[config.mk]
export PLATFORM = asap7
export DESIGN_NAME = instr_fetch_seq
export DESIGN_NICKNAME = d
export VERILOG_FILES = /design/src/rtl/fetch_pkg.sv /design/src/rtl/op_class_dec.sv /design/src/rtl/instr_fetch_seq.sv
export SDC_FILE = /design/constraint.sdc
export NUM_CORES = 1
export LEC_CHECK = 0
export BUFFER_PORTS_ARGS = -buffer_cell BUFx2_ASAP7_75t_R
export CORE_UTILIZATION = 40
export CORNER = TC
export DETAILED_ROUTE_END_ITERATION = 8
export PLACE_DENSITY = 0.64
export REMOVE_ABC_BUFFERS = 1
export SYNTH_ARGS = -nofsm -noshare
export SYNTH_HDL_FRONTEND = slang
export SYNTH_SLANG_ARGS = --single-unit
[constraint.sdc]
# times in ps, capacitances in fF
create_clock -name clk -period 460 [get_ports clk]
set_input_delay 92 -clock clk [delete_from_list [all_inputs] [get_ports clk]]
set_output_delay 92 -clock clk [all_outputs]
set_load 2 [all_outputs]
[src/rtl/fetch_pkg.sv]
// Shared definitions for the 4-bit-PC fetch path: opcode classes, FSM state codes and
// width defaults. Also used by the core's next-PC logic.
package fetch_pkg;

  localparam int unsigned DefaultPcW  = 4;
  localparam int unsigned DefaultInsW = 8;

  localparam logic [3:0] OP_HALT = 4'b1100;

  // Bit n set means opcode n advances sequentially: 0100..1011 and 1101.
  localparam logic [15:0] OP_SEQ_MASK = 16'h2FF0;

  typedef logic [2:0] fetch_state_t;

  localparam fetch_state_t StIdle      = 3'd0;
  localparam fetch_state_t StFetch     = 3'd1;
  localparam fetch_state_t StIssue     = 3'd2;
  localparam fetch_state_t StWaitRedir = 3'd3;
  localparam fetch_state_t StHalt      = 3'd4;

  typedef enum logic [1:0] {
    OpClsSeq,
    OpClsCtrl,
    OpClsHalt
  } op_class_t;

  function automatic op_class_t classify_op(input logic [3:0] op);
    op_class_t cls;
    if (op == OP_HALT) begin
      cls = OpClsHalt;
    end else if (OP_SEQ_MASK[op]) begin
      cls = OpClsSeq;
    end else begin
      cls = OpClsCtrl;
    end
    return cls;
  endfunction

endpackage

[src/rtl/op_class_dec.sv]
// Opcode-field classifier: instr[6:3] -> SEQ / CTRL / HALT. Purely combinational so the
// core's next-PC logic can share it.
module op_class_dec
  import fetch_pkg::*;
(
  input  logic [3:0] op,
  output op_class_t  op_class
);

  always_comb begin
    op_class = classify_op(op);
  end

endmodule

[src/rtl/instr_fetch_seq.sv]
// Instruction fetch sequencer: owns the PC, fetches bytes over req/ack and issues them to the
// core over valid/ready, stopping on control-flow or HALT opcodes until the core redirects.
module instr_fetch_seq
  import fetch_pkg::*;
#(
  parameter int unsigned      PC_W     = DefaultPcW,
  parameter int unsigned      INS_W    = DefaultInsW,
  parameter logic [PC_W-1:0]  RESET_PC = '0
) (
  input  logic             clk,
  input  logic             rst,

  output logic             mem_req,
  output logic [PC_W-1:0]  mem_addr,
  input  logic             mem_ack,
  input  logic [INS_W-1:0] mem_data,

  output logic             ins_valid,
  input  logic             ins_ready,
  output logic [INS_W-1:0] ins_data,
  output logic [PC_W-1:0]  ins_pc,

  input  logic             redir_valid,
  input  logic [PC_W-1:0]  redir_pc,
  output logic             halted
);

  localparam logic [PC_W-1:0] PcOne = PC_W'(1);

  fetch_state_t     state_q, state_d;
  logic [PC_W-1:0]  pc_q, pc_d;
  logic             mem_req_q, mem_req_d;
  logic [PC_W-1:0]  mem_addr_q, mem_addr_d;
  logic             ins_valid_q, ins_valid_d;
  logic [INS_W-1:0] ins_data_q, ins_data_d;
  logic [PC_W-1:0]  ins_pc_q, ins_pc_d;
  logic             halted_q, halted_d;
  logic             squash_q, squash_d;

  op_class_t        op_class;
  logic             transfer;

  op_class_dec u_op_class_dec (
    .op       (ins_data_q[6:3]),
    .op_class (op_class)
  );

  assign transfer = ins_valid_q & ins_ready;

  always_comb begin
    state_d     = state_q;
    pc_d        = pc_q;
    mem_req_d   = mem_req_q;
    mem_addr_d  = mem_addr_q;
    ins_valid_d = ins_valid_q;
    ins_data_d  = ins_data_q;
    ins_pc_d    = ins_pc_q;
    halted_d    = halted_q;
    squash_d    = squash_q;

    if (redir_valid) begin
      // Redirect overrides everything; a pending instruction is dropped.
      pc_d        = redir_pc;
      ins_valid_d = 1'b0;
      halted_d    = 1'b0;
      state_d     = StFetch;
      if (mem_req_q) begin
        // The bus request cannot be withdrawn: let it complete and discard its byte.
        if (mem_ack) begin
          mem_req_d = 1'b0;
          squash_d  = 1'b0;
        end else begin
          squash_d  = 1'b1;
        end
      end else begin
        mem_req_d  = 1'b1;
        mem_addr_d = redir_pc;
        squash_d   = 1'b0;
      end
    end else begin
      case (state_q)
        StIdle: begin
          state_d = StFetch;
        end

        StFetch: begin
          if (mem_req_q) begin
            if (mem_ack) begin
              mem_req_d = 1'b0;
              if (squash_q) begin
                squash_d = 1'b0;
              end else begin
                ins_valid_d = 1'b1;
                ins_data_d  = mem_data;
                ins_pc_d    = mem_addr_q;
                state_d     = StIssue;
              end
            end
          end else begin
            mem_req_d  = 1'b1;
            mem_addr_d = pc_q;
          end
        end

        StIssue: begin
          if (transfer) begin
            ins_valid_d = 1'b0;
            case (op_class)
              OpClsSeq: begin
                pc_d    = pc_q + PcOne;
                state_d = StFetch;
              end
              OpClsHalt: begin
                halted_d = 1'b1;
                state_d  = StHalt;
              end
              default: begin
                state_d = StWaitRedir;
              end
            endcase
          end
        end

        StWaitRedir, StHalt: begin
          // Only a redirect leaves these states.
        end

        default: begin
          state_d = StIdle;
        end
      endcase
    end
  end

  always_ff @(posedge clk or negedge rst) begin
    if (!rst) begin
      state_q     <= StIdle;
      pc_q        <= RESET_PC;
      mem_req_q   <= 1'b0;
      mem_addr_q  <= RESET_PC;
      ins_valid_q <= 1'b0;
      ins_data_q  <= '0;
      ins_pc_q    <= RESET_PC;
      halted_q    <= 1'b0;
      squash_q    <= 1'b0;
    end else begin
      state_q     <= state_d;
      pc_q        <= pc_d;
      mem_req_q   <= mem_req_d;
      mem_addr_q  <= mem_addr_d;
      ins_valid_q <= ins_valid_d;
      ins_data_q  <= ins_data_d;
      ins_pc_q    <= ins_pc_d;
      halted_q    <= halted_d;
      squash_q    <= squash_d;
    end
  end

  assign mem_req   = mem_req_q;
  assign mem_addr  = mem_addr_q;
  assign ins_valid = ins_valid_q;
  assign ins_data  = ins_data_q;
  assign ins_pc    = ins_pc_q;
  assign halted    = halted_q;

endmodule

[asap7_excerpts/config.mk]
# Excerpt of asap7/config.mk
# The design's config.mk overrides what is set with ?=.
export DONT_USE_CELLS          = *x1p*_ASAP7* *xp*_ASAP7*
export DONT_USE_CELLS          += SDF* ICG*
export IO_PLACER_H             ?= M4
export IO_PLACER_V             ?= M5
export MIN_ROUTING_LAYER       ?= M2
export MIN_CLK_ROUTING_LAYER   ?= M4
export MAX_ROUTING_LAYER       ?= M7
[asap7_excerpts/tech.lef]
# Excerpt of asap7/lef/asap7_tech_1x_201209.lef
LAYER M1
  TYPE ROUTING ;
  DIRECTION VERTICAL ;
  PITCH 0.036 ;
  WIDTH 0.018 ;
END M1
LAYER M2
  TYPE ROUTING ;
  DIRECTION HORIZONTAL ;
  WIDTH 0.018 ;
  PITCH 0.045 0.036 ;
END M2
LAYER M3
  TYPE ROUTING ;
  DIRECTION VERTICAL ;
  PITCH 0.036 ;
  WIDTH 0.018 ;
END M3
LAYER M4
  TYPE ROUTING ;
  DIRECTION HORIZONTAL ;
  PITCH 0.048 ;
  WIDTH 0.024 ;
END M4
LAYER M5
  TYPE ROUTING ;
  DIRECTION VERTICAL ;
  PITCH 0.048 ;
  WIDTH 0.024 ;
END M5
LAYER M6
  TYPE ROUTING ;
  DIRECTION HORIZONTAL ;
  PITCH 0.064 ;
  WIDTH 0.032 ;
END M6
LAYER M7
  TYPE ROUTING ;
  DIRECTION VERTICAL ;
  PITCH 0.064 ;
  WIDTH 0.032 ;
  TYPE ROUTING ;
  DIRECTION VERTICAL ;
END M7
# Excerpt of asap7/lef/asap7sc7p5t_28_R_1x_220121a.lef
SITE asap7sc7p5t
  CLASS CORE ;
  SIZE 0.054 BY 0.270 ;
END asap7sc7p5t
[asap7_excerpts/setRC.tcl]
# Excerpt of asap7/setRC.tcl
# Resistance in kohm and capacitance in fF, per um of wire. Final timing uses extracted values instead.
set_layer_rc -layer M2 -resistance 4.62311E-02 -capacitance 1.84542E-01
set_layer_rc -layer M3 -resistance 3.63251E-02 -capacitance 1.53955E-01
set_layer_rc -layer M4 -resistance 2.03083E-02 -capacitance 1.89434E-01
set_layer_rc -layer M5 -resistance 1.93005E-02 -capacitance 1.71593E-01
set_layer_rc -layer M6 -resistance 1.18619E-02 -capacitance 1.76146E-01
set_layer_rc -layer M7 -resistance 1.25311E-02 -capacitance 1.47030E-01
set_wire_rc -signal -resistance 3.23151E-02 -capacitance 1.73323E-01
set_wire_rc -clock -resistance 5.13971E-02 -capacitance 1.44549E-01
[asap7_excerpts/cells.lib]
/* Parts of the Liberty data used for synthesis and timing (excerpt, values as in the source).
   Cells: for some kinds of gate, the type with the most total area after synthesis of the first
   run. It also covers part of the worst setup path after synthesis of the first run. Some of that
   path's arcs have their delay table, with only the index points near the path's slews and loads.
   Where several tables fit an arc's edges, the slowest sets its delay; tables that set no delay on
   this path are left out. The other tables are samples, cut to their first index points. Units and
   nominal conditions, the same in each file, are given once. Other cells, attributes and tables are
   omitted. */
/* asap7/lib/NLDM/asap7sc7p5t_INVBUF_RVT_TT_nldm_220122.lib.gz */
library (asap7sc7p5t_INVBUF_RVT_TT_nldm_211120) {
  delay_model : table_lookup;
  capacitive_load_unit (1,ff);
  leakage_power_unit : "1pW";
  time_unit : "1ps";
  voltage_unit : "1V";
  nom_temperature : 25;
  nom_voltage : 0.7;
  operating_conditions (PVT_0P7V_25C) {
    process : 1;
    temperature : 25;
    voltage : 0.7;
  }
  lu_table_template (delay_template_7x7_x1) {
    variable_1 : input_net_transition;
    variable_2 : total_output_net_capacitance;
  }
  cell (INVx1_ASAP7_75t_R) {
    area : 0.04374;
    leakage_power () {
      value : 51.1588;
    }
    pin (Y) {
      direction : output;
      function : "!A";
    }
    pin (A) {
      direction : input;
      capacitance : 0.619928;
    }
  }
  cell (INVx2_ASAP7_75t_R) {
    area : 0.05832;
    pin (Y) {
      direction : output;
      function : "!A";
      timing () {
        related_pin : "A";
        timing_sense : negative_unate;
        timing_type : combinational;
        cell_rise (delay_template_7x7_x1) {
          index_1 ("20, 40, 80, 160");
          index_2 ("2.88, 5.76");
          values ( \
            "14.8192, 20.7805", \
            "20.0835, 27.8112", \
            "27.2426, 38.1003", \
            "36.9854, 52.263" \
          );
        }
      }
    }
    pin (A) {
      direction : input;
      capacitance : 1.19281;
    }
  }
}
/* asap7/lib/NLDM/asap7sc7p5t_OA_RVT_TT_nldm_211120.lib.gz */
library (asap7sc7p5t_OA_RVT_TT_nldm_211120) {
  lu_table_template (delay_template_7x7_x1) {
    variable_1 : input_net_transition;
    variable_2 : total_output_net_capacitance;
  }
  cell (OA21x2_ASAP7_75t_R) {
    area : 0.10206;
    leakage_power () {
      value : 177.822;
    }
    pin (Y) {
      direction : output;
      function : "(A1 * B) + (A2 * B)";
    }
    pin (A1) {
      direction : input;
      capacitance : 0.554684;
    }
    pin (A2) {
      direction : input;
      capacitance : 0.584891;
    }
    pin (B) {
      direction : input;
      capacitance : 0.572654;
    }
  }
  cell (OAI21x1_ASAP7_75t_R) {
    area : 0.11664;
    pin (Y) {
      direction : output;
      function : "(!A1 * !A2) + (!B)";
      timing () {
        related_pin : "A2";
        timing_sense : negative_unate;
        timing_type : combinational;
        cell_rise (delay_template_7x7_x1) {
          index_1 ("10, 20");
          index_2 ("0.72, 1.44");
          values ( \
            "11.6909, 14.5349", \
            "14.1583, 17.2087" \
          );
        }
      }
    }
    pin (A1) {
      direction : input;
      capacitance : 1.1124;
    }
    pin (A2) {
      direction : input;
      capacitance : 0.952497;
    }
    pin (B) {
      direction : input;
      capacitance : 1.25069;
    }
  }
}
/* asap7/lib/NLDM/asap7sc7p5t_SEQ_RVT_TT_nldm_220123.lib */
library (asap7sc7p5t_SEQ_RVT_TT_nldm_220123) {
  lu_table_template (delay_template_7x7) {
    variable_1 : input_net_transition;
    variable_2 : total_output_net_capacitance;
  }
  power_lut_template (passive_power_template_7x1) {
    variable_1 : input_transition_time;
  }
  cell (DFFASRHQNx1_ASAP7_75t_R) {
    area : 0.37908;
    leakage_power () {
      value : 288.555;
    }
    pin (QN) {
      direction : output;
      function : "IQN";
      timing () {
        related_pin : "CLK";
        timing_sense : non_unate;
        timing_type : rising_edge;
        cell_fall (delay_template_7x7) {
          index_1 ("5, 10");
          index_2 ("2.88, 5.76");
          values ( \
            "67.2161, 80.6453", \
            "68.9454, 82.3745" \
          );
        }
      }
    }
    pin (CLK) {
      direction : input;
      capacitance : 0.462899;
      internal_power () {
        when : "(!D * !RESETN * !SETN * !QN)";
        rise_power (passive_power_template_7x1) {
          index_1 ("5, 10");
          values ( \
            "0.267014, 0.264108" \
          );
        }
      }
    }
    pin (D) {
      direction : input;
      capacitance : 0.561679;
    }
    pin (RESETN) {
      direction : input;
      capacitance : 0.73979;
    }
    pin (SETN) {
      direction : input;
      capacitance : 1.07945;
    }
    ff (IQN,IQNN) {
      clear : "!SETN";
      clocked_on : "CLK";
      next_state : "!D";
      preset : "!RESETN";
    }
  }
}
/* asap7/lib/NLDM/asap7sc7p5t_SIMPLE_RVT_TT_nldm_211120.lib.gz */
library (asap7sc7p5t_SIMPLE_RVT_TT_nldm_211120) {
  lu_table_template (delay_template_7x7_x1) {
    variable_1 : input_net_transition;
    variable_2 : total_output_net_capacitance;
  }
  power_lut_template (power_template_7x7_x1) {
    variable_1 : input_transition_time;
    variable_2 : total_output_net_capacitance;
  }
  cell (AND4x1_ASAP7_75t_R) {
    area : 0.10206;
    pin (Y) {
      direction : output;
      function : "(A * B * C * D)";
      timing () {
        related_pin : "A";
        timing_sense : positive_unate;
        timing_type : combinational;
        cell_rise (delay_template_7x7_x1) {
          index_1 ("20, 40, 80");
          index_2 ("0.72, 1.44, 2.88, 5.76");
          values ( \
            "30.1695, 34.3027, 41.2806, 53.5437", \
            "35.3455, 39.5415, 46.5247, 58.8428", \
            "42.5399, 46.7576, 53.8977, 66.5194" \
          );
        }
      }
    }
    pin (A) {
      direction : input;
      capacitance : 0.59462;
    }
    pin (B) {
      direction : input;
      capacitance : 0.552521;
    }
    pin (C) {
      direction : input;
      capacitance : 0.549304;
    }
    pin (D) {
      direction : input;
      capacitance : 0.567779;
    }
  }
  cell (AND5x2_ASAP7_75t_R) {
    area : 0.2916;
    pin (Y) {
      direction : output;
      function : "(A * B * C * D * E)";
      timing () {
        related_pin : "C";
        timing_sense : positive_unate;
        timing_type : combinational;
        cell_rise (delay_template_7x7_x1) {
          index_1 ("10, 20, 40");
          index_2 ("5.76, 11.52");
          values ( \
            "49.0335, 62.1607", \
            "51.1995, 64.3256", \
            "55.0268, 68.1517" \
          );
        }
      }
    }
    pin (A) {
      direction : input;
      capacitance : 0.997415;
    }
    pin (B) {
      direction : input;
      capacitance : 0.948971;
    }
    pin (C) {
      direction : input;
      capacitance : 0.977818;
    }
    pin (D) {
      direction : input;
      capacitance : 0.947618;
    }
    pin (E) {
      direction : input;
      capacitance : 0.934934;
    }
  }
  cell (NAND2x1_ASAP7_75t_R) {
    area : 0.08748;
    leakage_power () {
      value : 91.2355;
    }
    pin (Y) {
      direction : output;
      function : "(!A) + (!B)";
      internal_power () {
        related_pin : "B";
        rise_power (power_template_7x7_x1) {
          index_1 ("5, 10");
          index_2 ("0.72, 1.44, 2.88");
          values ( \
            "0.193895, 0.201608, 0.207855", \
            "0.186267, 0.19231, 0.1993" \
          );
        }
      }
    }
    pin (A) {
      direction : input;
      capacitance : 0.990183;
    }
    pin (B) {
      direction : input;
      capacitance : 0.990331;
    }
  }
  cell (NOR2x1_ASAP7_75t_R) {
    area : 0.08748;
    leakage_power () {
      value : 82.0628;
    }
    pin (Y) {
      direction : output;
      function : "(!A * !B)";
    }
    pin (A) {
      direction : input;
      capacitance : 1.00136;
    }
    pin (B) {
      direction : input;
      capacitance : 1.01718;
    }
  }
  cell (XNOR2x2_ASAP7_75t_R) {
    area : 0.16038;
    pin (Y) {
      direction : output;
      function : "(A * B) + (!A * !B)";
      timing () {
        related_pin : "B";
        timing_sense : negative_unate;
        timing_type : combinational;
        when : "!A";
        cell_fall (delay_template_7x7_x1) {
          index_1 ("10, 20, 40, 80");
          index_2 ("1.44, 2.88");
          values ( \
            "35.6131, 39.2336", \
            "38.2382, 41.883", \
            "42.1618, 45.8018", \
            "47.7911, 51.4048" \
          );
        }
      }
    }
    pin (A) {
      direction : input;
      capacitance : 0.972655;
    }
    pin (B) {
      direction : input;
      capacitance : 0.940348;
    }
  }
}
* Cells and area after synthesis of the first run, for the excerpt's cell types
** Instances and area
- DFFASRHQNx1 :: count 27, area of all instances 10.235 µm²
- NAND2x1 :: count 13, area of all instances 1.137 µm²
- NOR2x1 :: count 13, area of all instances 1.137 µm²
- INVx1 :: count 25, area of all instances 1.094 µm²
- OA21x2 :: count 10, area of all instances 1.021 µm²
- AND5x2 :: count 2, area of all instances 0.583 µm²
- OAI21x1 :: count 4, area of all instances 0.467 µm²
- XNOR2x2 :: count 2, area of all instances 0.321 µm²
- AND4x1 :: count 3, area of all instances 0.306 µm²
- INVx2 :: count 2, area of all instances 0.117 µm²
- types not in the excerpt (21) :: count 48, area of all instances 4.943 µm²
- all cells :: count 149, area of all instances 21.360 µm²

* Cell delays on the worst setup path before layout of the first run
OpenSTA, ideal clock, no wires.
** Start of the path
- Path type :: reg-to-reg
- Clock arrival at the launching flip-flop :: 0.0 ps
** Arc by arc
- DFFASRHQNx1 :: pins CLK to QN, edge in and out rise to fall, input slew 0.0 ps, fanout 5, output load 3.77 fF, cell delay 69.6 ps
- INVx2 :: pins A to Y, edge in and out fall to rise, input slew 43.8 ps, fanout 5, output load 3.21 fF, cell delay 21.7 ps
- AND5x2 :: pins C to Y, edge in and out rise to rise, input slew 25.0 ps, fanout 5, output load 2.83 fF, cell delay 45.5 ps
- AND4x1 :: pins A to Y, edge in and out rise to rise, input slew 23.2 ps, fanout 2, output load 1.93 fF, cell delay 37.5 ps
- XNOR2x2 :: pins B to Y, edge in and out rise to fall, input slew 25.3 ps, fanout 1, output load 0.95 fF, cell delay 38.0 ps
- OAI21x1 :: pins A2 to Y, edge in and out fall to rise, input slew 10.4 ps, fanout 1, output load 0.56 fF, cell delay 11.2 ps
** End of the path
- Arrival time :: 223.5 ps
- Required time :: 433.2 ps
- Slack :: 209.7 ps

==> flow_metrics.env, run 1 <==
export IMPL_die_y_um=9.31
export IMPL_initial_core_util_pct=42.0
export IMPL_r2r_slack_ps=185
export IMPL_holdWs_ps=51.5
export IMPL_avgSynthCellArea_um2=0.143
export IMPL_drc_errors=0
export IMPL_tightest_slew_ps=120
export IMPL_critical_path_reg2reg_endpoint="ins_pc[0]"
export IMPL_design_die_area_um2=86.6
export IMPL_seq_area_um2=10.2
export IMPL_cp_arrival_ps=313
export IMPL_rsz0062_at_grt="no"
export IMPL_clk_pin_slew_ps=47
export IMPL_cts_buffers=3
export IMPL_dr_total_vias=1484
export IMPL_hold_class="in2reg"
export IMPL_multi_input_area_um2=9.40
export IMPL_grt_max_degree=28
export IMPL_grt_usage_pct=5.73
export IMPL_yosysWarnings=1
export IMPL_reg2regPathDepth=4
export IMPL_vias_per_cell=5.66
export IMPL_final_nets=228
export IMPL_hpwlAfterDp_um=297
export IMPL_wl_m2_um=149
export IMPL_die_w_um=9.31
export IMPL_yosysSeqAreaShare_pct=47.9
export IMPL_htreeDepth=1
export IMPL_io_pins=36
export IMPL_synth_distinct_cells=31
export IMPL_grt_pass1_wl_um=645
export IMPL_finalClockSkew_ps=5.19
export IMPL_dr_pass1_iters=4
export IMPL_crit_start="redir_valid"
export IMPL_gp_congestion=0.511
export IMPL_synth_area_leaders="DFFASRHQNx1 48%, NAND2x1 5.3%, NOR2x1 5.3%"
export IMPL_clock_latency_ps=52
export IMPL_place_area_um2=26.2
export IMPL_cp_data_required_time_ps=496
export IMPL_finalCriticalPeriod_ps=277
export IMPL_critPathCapture="ins_pc[2]"
export IMPL_wl_m4_um=23
export IMPL_rows=26
export IMPL_synth_seq_cells=27
export IMPL_leakagePower_nw=16.3
export IMPL_grt_pass1_vias=1500
export IMPL_nFillCells=295
export IMPL_wl_um=384
export IMPL_cts_sinks=27
export IMPL_post_cts_setup_buffers=0
export IMPL_layout_commonest_cell="BUFx2"
export IMPL_maxSlewHeadroom_pct=62.5
export IMPL_ctsResizeCount=0
export IMPL_period_share_pct=60.3
export IMPL_power_density_nw_per_um2=11900
export IMPL_drv_slew=0
export IMPL_drv_cap=0
export IMPL_finalNonFillerCells=262
export IMPL_cts_tree="done"
export IMPL_drtAntennaViolNets=0
export IMPL_setup_tns_final_ps=0
export IMPL_timing_rr_start="mem_req"
export IMPL_yosysTopAreaCell="DFFASRHQNx1"
export IMPL_start_kind="input port"
export IMPL_dr_max_layer_used="M5"
export IMPL_clockBufferDepth=2
export IMPL_ir_drop_mv=1.98
export IMPL_dp_cells=258
export IMPL_dr_first_iter_drc_count=31
export IMPL_cts_hold_buf=0
export IMPL_finalSetupViolCount=0
export IMPL_fin_area_um2=26.6
export IMPL_layout_drive_gt1_share_pct=34.8
export IMPL_synthesis_area_um2=21.4
export IMPL_run_status="finished clean"
export IMPL_synthCells=149
export IMPL_max_freq_mhz=3600
export IMPL_crit_fanout=24
export IMPL_drt_wirelength_per_cell_um=1.47
export IMPL_syn2layout_area_growth_pct=24.6
export IMPL_crit_type="in2reg"
export IMPL_core_area_um2=50.8
export IMPL_num_antenna_cells=0
export IMPL_netlist_area_leader_share_pct=47.9
export IMPL_crit_path_end_kind="register"
export IMPL_port_buffers=35
export IMPL_layout_common_cells="38 x BUFx2, 27 x DFFASRHQNx1, 27 x TIEHIx1"
export IMPL_wl_m3_um=187
export IMPL_globalRouteOverflowTotal=0
export IMPL_hold_viol=0
export IMPL_cts_root_buffer="BUFx2"
[metrics by stage]
| step | setup slack [ps] | util [%] | power (mW) |
|---|---|---|---|
| after global placement | 129 | 51.5 | 0.283 |
| after floorplan | 204 | - | 0.243 |
| after CTS | 185 | 52.4 | 0.321 |
| after global routing | 174 | 52.4 | 0.332 |
| final | 183 | 52.4 | 0.318 |
| after detailed placement | 126 | 51.5 | 0.285 |
[sequential cells by signal (all words and copies together), names as in the netlist]
signal,flops
halted,1
squash_q,1
ins_pc,4
mem_addr,4
ins_data,8
ins_valid,1
mem_req,1
pc_q,4
state_q,3
[final cells by class]
cell class | instances | share of cell area, %
Tap cell | 52 | 5.70
Inverter | 28 | 4.88
Sequential cell | 27 | 38.5
Clock buffer | 4 | 1.59
Timing Repair Buffer | 35 | 9.59
Multi-Input combinational cell | 89 | 35.3
Tie cell | 27 | 4.44
[power by group]
part / switching (mW) / total (mW) / internal (mW) / leakage [nW]
logic: 0.0743 / 0.148 / 0.0740 / 11.0
clock network: 0.0210 / 0.0369 / 0.0159 / 0.512
registers: 0.0279 / 0.133 / 0.105 / 4.73
[synthesized netlist by cell type]
cell	n
TIEHIx1	1
AOI21x1	4
OAI22x1	1
OR2x2	2
AND3x1	5
BUFx2	2
AND4x1	3
INVx4	1
AO33x2	1
OR4x1	1
XOR2x2	1
XNOR2x2	2
AND3x4	1
INVx1	25
OAI21x1	4
INVx2	2
AO21x1	8
AO32x1	1
AND2x2	3
DFFASRHQNx1	27
AO221x1	1
BUFx6f	1
NOR2x1	13
AND5x2	2
BUFx3	1
OA21x2	10
AO21x2	4
OA22x2	1
OA211x2	4
OR3x1	4
NAND2x1	13
[worst max-delay path: stages]
cell,delay (ps)
BUFx2,45
INVx1,42
AND5x2,91
OA21x2,39
[worst min-delay path by stage]
stage | cells after the start | start | to
floorplan | 1 | mem_addr[0] | mem_addr[0]
global placement | 1 | mem_addr[3] | mem_addr[3]
detailed placement | 1 | mem_addr[0] | mem_addr[0]
CTS | 2 | mem_data[1] | ins_data[1]
global route | 2 | mem_data[0] | ins_data[0]
finish | 2 | mem_data[0] | ins_data[0]
[kinds of logic after synthesis]
group           synth area share [%]
compound gates                  19.8
xor+xnor                        2.25
buf+inv                         7.85
flops                           47.9
other cells                    0.205
simple gates                    22.0
[layer usage]
metal  vias to the layer above  track usage (%)
M3                          83             11.6
M5                           0             2.94
M4                          24             1.27
M7                           -                0
M6                           0                0
M1                         584                -
M2                         793             12.1
(Power assumes the default switching activity.)
==> run 2, diff against run 1 <==
==> constraint.sdc (replaced) <==
# times in ps, capacitances in fF
create_clock -name clk -period 266 [get_ports clk]
set_input_delay 53.2 -clock clk [delete_from_list [all_inputs] [get_ports clk]]
set_output_delay 53.2 -clock clk [all_outputs]
set_load 2 [all_outputs]
==> run 2 against run 1 <==
Compared with the run above: setup slack got worse by 170 ps; die area is the same; sequential power is 71% higher; critical path depth grew 1; highest routed layer unchanged; first-iteration DRC count fell by 52%; combinational power is 79% higher; critical path type is now reg2reg; clock power is 34% higher; clock-buffer cell count stayed put; cell area grew 1.2%; total power increased by 70%.
==> flow_metrics.env, run 2 (synthesis results as in run 1) <==
export IMPL_run_status="finished clean"
export IMPL_power_density_nw_per_um2=20100
export IMPL_layout_commonest_cell="BUFx2"
export IMPL_max_freq_mhz=3960
export IMPL_final_nets=233
export IMPL_num_antenna_cells=0
export IMPL_start_kind="register"
export IMPL_finalClockSkew_ps=5.40
export IMPL_rows=26
export IMPL_layout_common_cells="39 x BUFx2, 27 x DFFASRHQNx1, 27 x TIEHIx1"
export IMPL_power_switching_share_pct=39.2
export IMPL_ir_drop_mv=3.70
export IMPL_cp_arrival_ps=288
export IMPL_leakagePower_nw=16.7
export IMPL_design_die_area_um2=86.6
export IMPL_core_area_um2=50.8
export IMPL_finalSetupViolCount=0
export IMPL_cts_hold_buf=0
export IMPL_final_util_pct=53.0
export IMPL_hpwlAfterDp_um=306
export IMPL_drv_slew=0
export IMPL_initial_core_util_pct=42.0
export IMPL_clock_latency_ps=50
export IMPL_cp_data_required_time_ps=301
export IMPL_vias_per_cell=5.56
export IMPL_hold_class="in2async"
export IMPL_largest_register_ffs=8
export IMPL_setup_tns_final_ps=0
export IMPL_grt_pass1_vias=1460
export IMPL_rsz0062_at_grt="no"
export IMPL_drtAntennaViolNets=0
export IMPL_pwr_share_seq_pct=42.0
export IMPL_reg2regPathDepth=5
export IMPL_port_buffers=35
export IMPL_io_pins=36
export IMPL_holdWs_ps=13.6
export IMPL_dr_first_iter_drc_count=15
export IMPL_dr_pass1_iters=3
export IMPL_grt_max_degree=28
export IMPL_cts_buffers=3
export IMPL_htreeDepth=1
export IMPL_dr_total_vias=1484
export IMPL_tightest_slew_ps=122
export IMPL_cts_sinks=27
export IMPL_crit_fanout=12
export IMPL_maxSlewHeadroom_pct=62.0
export IMPL_layout_drive_gt1_share_pct=36.3
export IMPL_gp_congestion=0.491
export IMPL_finalCriticalPeriod_ps=253
export IMPL_syn2layout_area_growth_pct=26.0
export IMPL_p_sw_mw=0.212
export IMPL_drv_cap=0
export IMPL_crit_type="reg2reg"
export IMPL_die_w_um=9.31
export IMPL_grt_usage_pct=5.50
export IMPL_globalRouteOverflowTotal=0
export IMPL_crit_path_end_kind="register"
export IMPL_wl_um=383
export IMPL_cts_tree="done"
export IMPL_drc_errors=0
export IMPL_p_comb_share_pct=48.9
export IMPL_grt_pass1_wl_um=632
export IMPL_die_y_um=9.31
export IMPL_ctsResizeCount=0
export IMPL_clockBufferDepth=2
export IMPL_clk_pin_slew_ps=44
export IMPL_drt_wirelength_per_cell_um=1.43
export IMPL_p_int_mw=0.329
export IMPL_post_cts_setup_buffers=0
export IMPL_hold_viol=0
export IMPL_clkPwrFrac_pct=9.1
export IMPL_period_share_pct=95.0
export IMPL_cts_root_buffer="BUFx2"
## run 2: routing by layer
layer | vias up | routed length (um) | GRT usage, %
M4 | 21 | 22 | 1.41
M6 | 0 | 0 | 0
M3 | 67 | 190 | 11.4
M5 | 0 | 21 | 2.35
M2 | 802 | 148 | 11.6
M1 | 594 | - | -
M7 | - | 0 | 0
## run 2: metrics by stage
stage / area [um2] / worst slack, ps / instances / power (mW)
detailed placement: 26.6 / 19.1 / 263 / 0.499
finish: 26.9 / 13.4 / 267 / 0.542
global placement: 26.6 / 23.5 / 263 / 0.494
floorplan: 22.1 / 9.91 / 171 / 0.420
CTS: 26.9 / 13.5 / 267 / 0.547
global route: 26.9 / 8.20 / 267 / 0.564
## run 2: final timing paths
check / start / endpoint / slack, ps
setup reg to reg: mem_req / ins_pc[0] / 13
min in group clk: redir_pc[2] / pc_q[2] / 15
max in group asynchronous: rst / state_q[0] / 222
hold reg to reg: mem_addr[1] / mem_addr[1] / 61
setup / recovery: mem_req / ins_pc[0] / 13
hold / removal: rst / ins_pc[2] / 14
## run 2: power by group through the flow
stage	sequential, mW	clock [mW]	combinational [mW]
finish	0.227	0.0494	0.265
global route	0.231	0.0539	0.279
CTS	0.228	0.0517	0.268
detailed placement	0.232	0	0.266
global placement	0.231	0	0.263
floorplan	0.228	0	0.192
## run 2: layout make-up
class,instances,area (um2)
Fill cell,277,23.9
Sequential cell,27,10.2
Multi-Input combinational cell,89,9.40
Timing Repair Buffer,40,2.99
Tap cell,52,1.52
Inverter,28,1.30
Tie cell,27,1.18
Clock buffer,4,0.292
## run 2: worst max-delay path: stages (launching register included)
cell and delay [ps]:
DFFASRHQNx1 88, INVx4 17, AND3x4 29, AND5x2 42, BUFx3 32, OA21x2 28
==> run 3, diff against run 2 <==
--- a/config.mk
+++ b/config.mk
@@ -9,6 +9,7 @@
 export CORE_UTILIZATION = 40
 export CORNER = TC
 export DETAILED_ROUTE_END_ITERATION = 8
+export MAX_ROUTING_LAYER = M5
 export PLACE_DENSITY = 0.64
 export REMOVE_ABC_BUFFERS = 1
 export SYNTH_ARGS = -nofsm -noshare
==> run 3 against run 2 <==
Compared with the run above: clock skew fell by 0.50 ps; worst hold slack better by 2.0 ps; via count increased by 0.47%; total power about the same; sequential power about the same; clock-buffer cell count unchanged; cell area unchanged; register-to-register slack is essentially flat; sequential share of layout area did not move; critical endpoint unchanged; largest cell class unchanged; largest power group unchanged; highest routed layer unchanged.
==> flow_metrics.env, run 3 (synthesis results as in run 1) <==
export IMPL_run_status="finished clean"
export IMPL_power_density_nw_per_um2=20100
export IMPL_gp_congestion=0.524
export IMPL_ctsResizeCount=0
export IMPL_crit_slowest_cell="DFFASRHQNx1"
export IMPL_clockBufferDepth=2
export IMPL_initial_core_util_pct=42.0
export IMPL_hold_viol=0
export IMPL_timing_rr_start="mem_req"
export IMPL_die_w_um=9.31
export IMPL_leakagePower_nw=16.7
export IMPL_cts_sinks=27
export IMPL_cp_arrival_ps=289
export IMPL_drv_cap=0
export IMPL_hold_class="in2async"
export IMPL_cpPeakStageDelay_ps=88
export IMPL_core_area_um2=50.8
export IMPL_io_pins=36
export IMPL_finalClockSkew_ps=4.90
export IMPL_cts_tree="done"
export IMPL_crit_type="reg2reg"
export IMPL_grt_usage_pct=7.18
export IMPL_die_y_um=9.31
export IMPL_path_buf_inv=2
export IMPL_setup_tns_final_ps=0
export IMPL_period_share_pct=95.4
export IMPL_layout_commonest_cell="BUFx2"
export IMPL_max_freq_mhz=3940
export IMPL_crit_fanout=12
export IMPL_layout_drive_gt1_share_pct=36.3
export IMPL_wl_m4_um=23
export IMPL_vias_per_cell=5.58
export IMPL_reg2regPathDepth=5
export IMPL_cp_data_required_time_ps=302
export IMPL_final_util_pct=53.0
export IMPL_ir_drop_mv=3.16
export IMPL_post_cts_setup_buffers=0
export IMPL_cts_root_buffer="BUFx2"
export IMPL_tightest_slew_ps=122
export IMPL_globalRouteOverflowTotal=0
export IMPL_rows=26
export IMPL_clk_pin_slew_ps=43
export IMPL_path_cells="INVx4 > AND3x4 > AND5x2 > BUFx3 > OA21x2"
export IMPL_largest_register_ffs=8
export IMPL_start_kind="register"
export IMPL_finalSetupViolCount=0
export IMPL_clock_latency_ps=50
export IMPL_grt_pass1_wl_um=621
export IMPL_wl_m2_um=146
export IMPL_crit_family="flip-flops"
export IMPL_drv_slew=0
export IMPL_grt_max_degree=28
export IMPL_maxSlewHeadroom_pct=61.8
export IMPL_r2r_slack_ps=12
export IMPL_design_die_area_um2=86.6
export IMPL_dr_pass1_iters=2
export IMPL_layout_common_cells="39 x BUFx2, 27 x DFFASRHQNx1, 27 x TIEHIx1"
export IMPL_drc_errors=0
export IMPL_grt_pass1_vias=1454
export IMPL_rsz0062_at_grt="no"
export IMPL_dr_total_vias=1491
export IMPL_drtAntennaViolNets=0
export IMPL_dr_first_iter_drc_count=13
export IMPL_num_antenna_cells=0
export IMPL_wl_m3_um=195
export IMPL_htreeDepth=1
export IMPL_final_nets=233
export IMPL_finalCriticalPeriod_ps=254
export IMPL_drt_wirelength_per_cell_um=1.46
export IMPL_port_buffers=35
export IMPL_wl_um=389
export IMPL_critical_path_reg2reg_endpoint="ins_pc[0]"
export IMPL_cts_hold_buf=0
export IMPL_crit_path_end_kind="register"
export IMPL_syn2layout_area_growth_pct=26.0
export IMPL_cts_buffers=3
export IMPL_hpwlAfterDp_um=309
==> run 3: cell counts in the layout (fill, tap and decap cells not counted) <==
No cell type changed its count.
==> run 3: final cells by class <==
cell class                 count  area [um2]
sequential                    27        10.2
timing repair buffer          40        2.99
clock buffer                   4       0.292
fill                         295        23.9
inverter                      28        1.30
multi-input combinational     89        9.40
tap                           52        1.52
tie                           27        1.18
==> run 3: how the worst max path moves through the flow <==
stage                          start           to  slack [ps]  cells after the start
final                        mem_req    ins_pc[0]          12                      5
after global routing         mem_req  ins_data[4]           7                      6
after CTS                    mem_req    ins_pc[0]          13                      5
after detailed placement     mem_req  ins_data[6]          20                      6
after global placement    state_q[1]      pc_q[2]          23                      5
after floorplan              mem_req    ins_pc[0]          10                      4
==> run 3: per-stage QoR <==
step | instances | total power, mW | instance area, um2 | setup WS, ps | hold WS [ps]
final | 267 | 0.542 | 26.9 | 12.2 | 15.7
after global routing | 267 | 0.563 | 26.9 | 6.84 | 13.3
after CTS | 267 | 0.547 | 26.9 | 13.0 | 13.5
after detailed placement | 263 | 0.499 | 26.6 | 19.9 | 64.5
after global placement | 263 | 0.494 | 26.6 | 23.5 | 63.6
after floorplan | 171 | 0.420 | 22.1 | 9.91 | 32.0
==> run 3: per-layer routing <==
layer / share of wire (%) / track usage [%]
M7: 0 / -
M6: 0 / -
M5: 6.2 / 2.69
M4: 5.9 / 1.55
M3: 50 / 11.7
M2: 38 / 10.9
==> run 3: power by group <==
group	switching, mW	total, mW	internal (mW)
clock	0.0338	0.0493	0.0154
sequential	0.0461	0.227	0.181
combinational	0.133	0.265	0.133
total	0.213	0.542	0.329
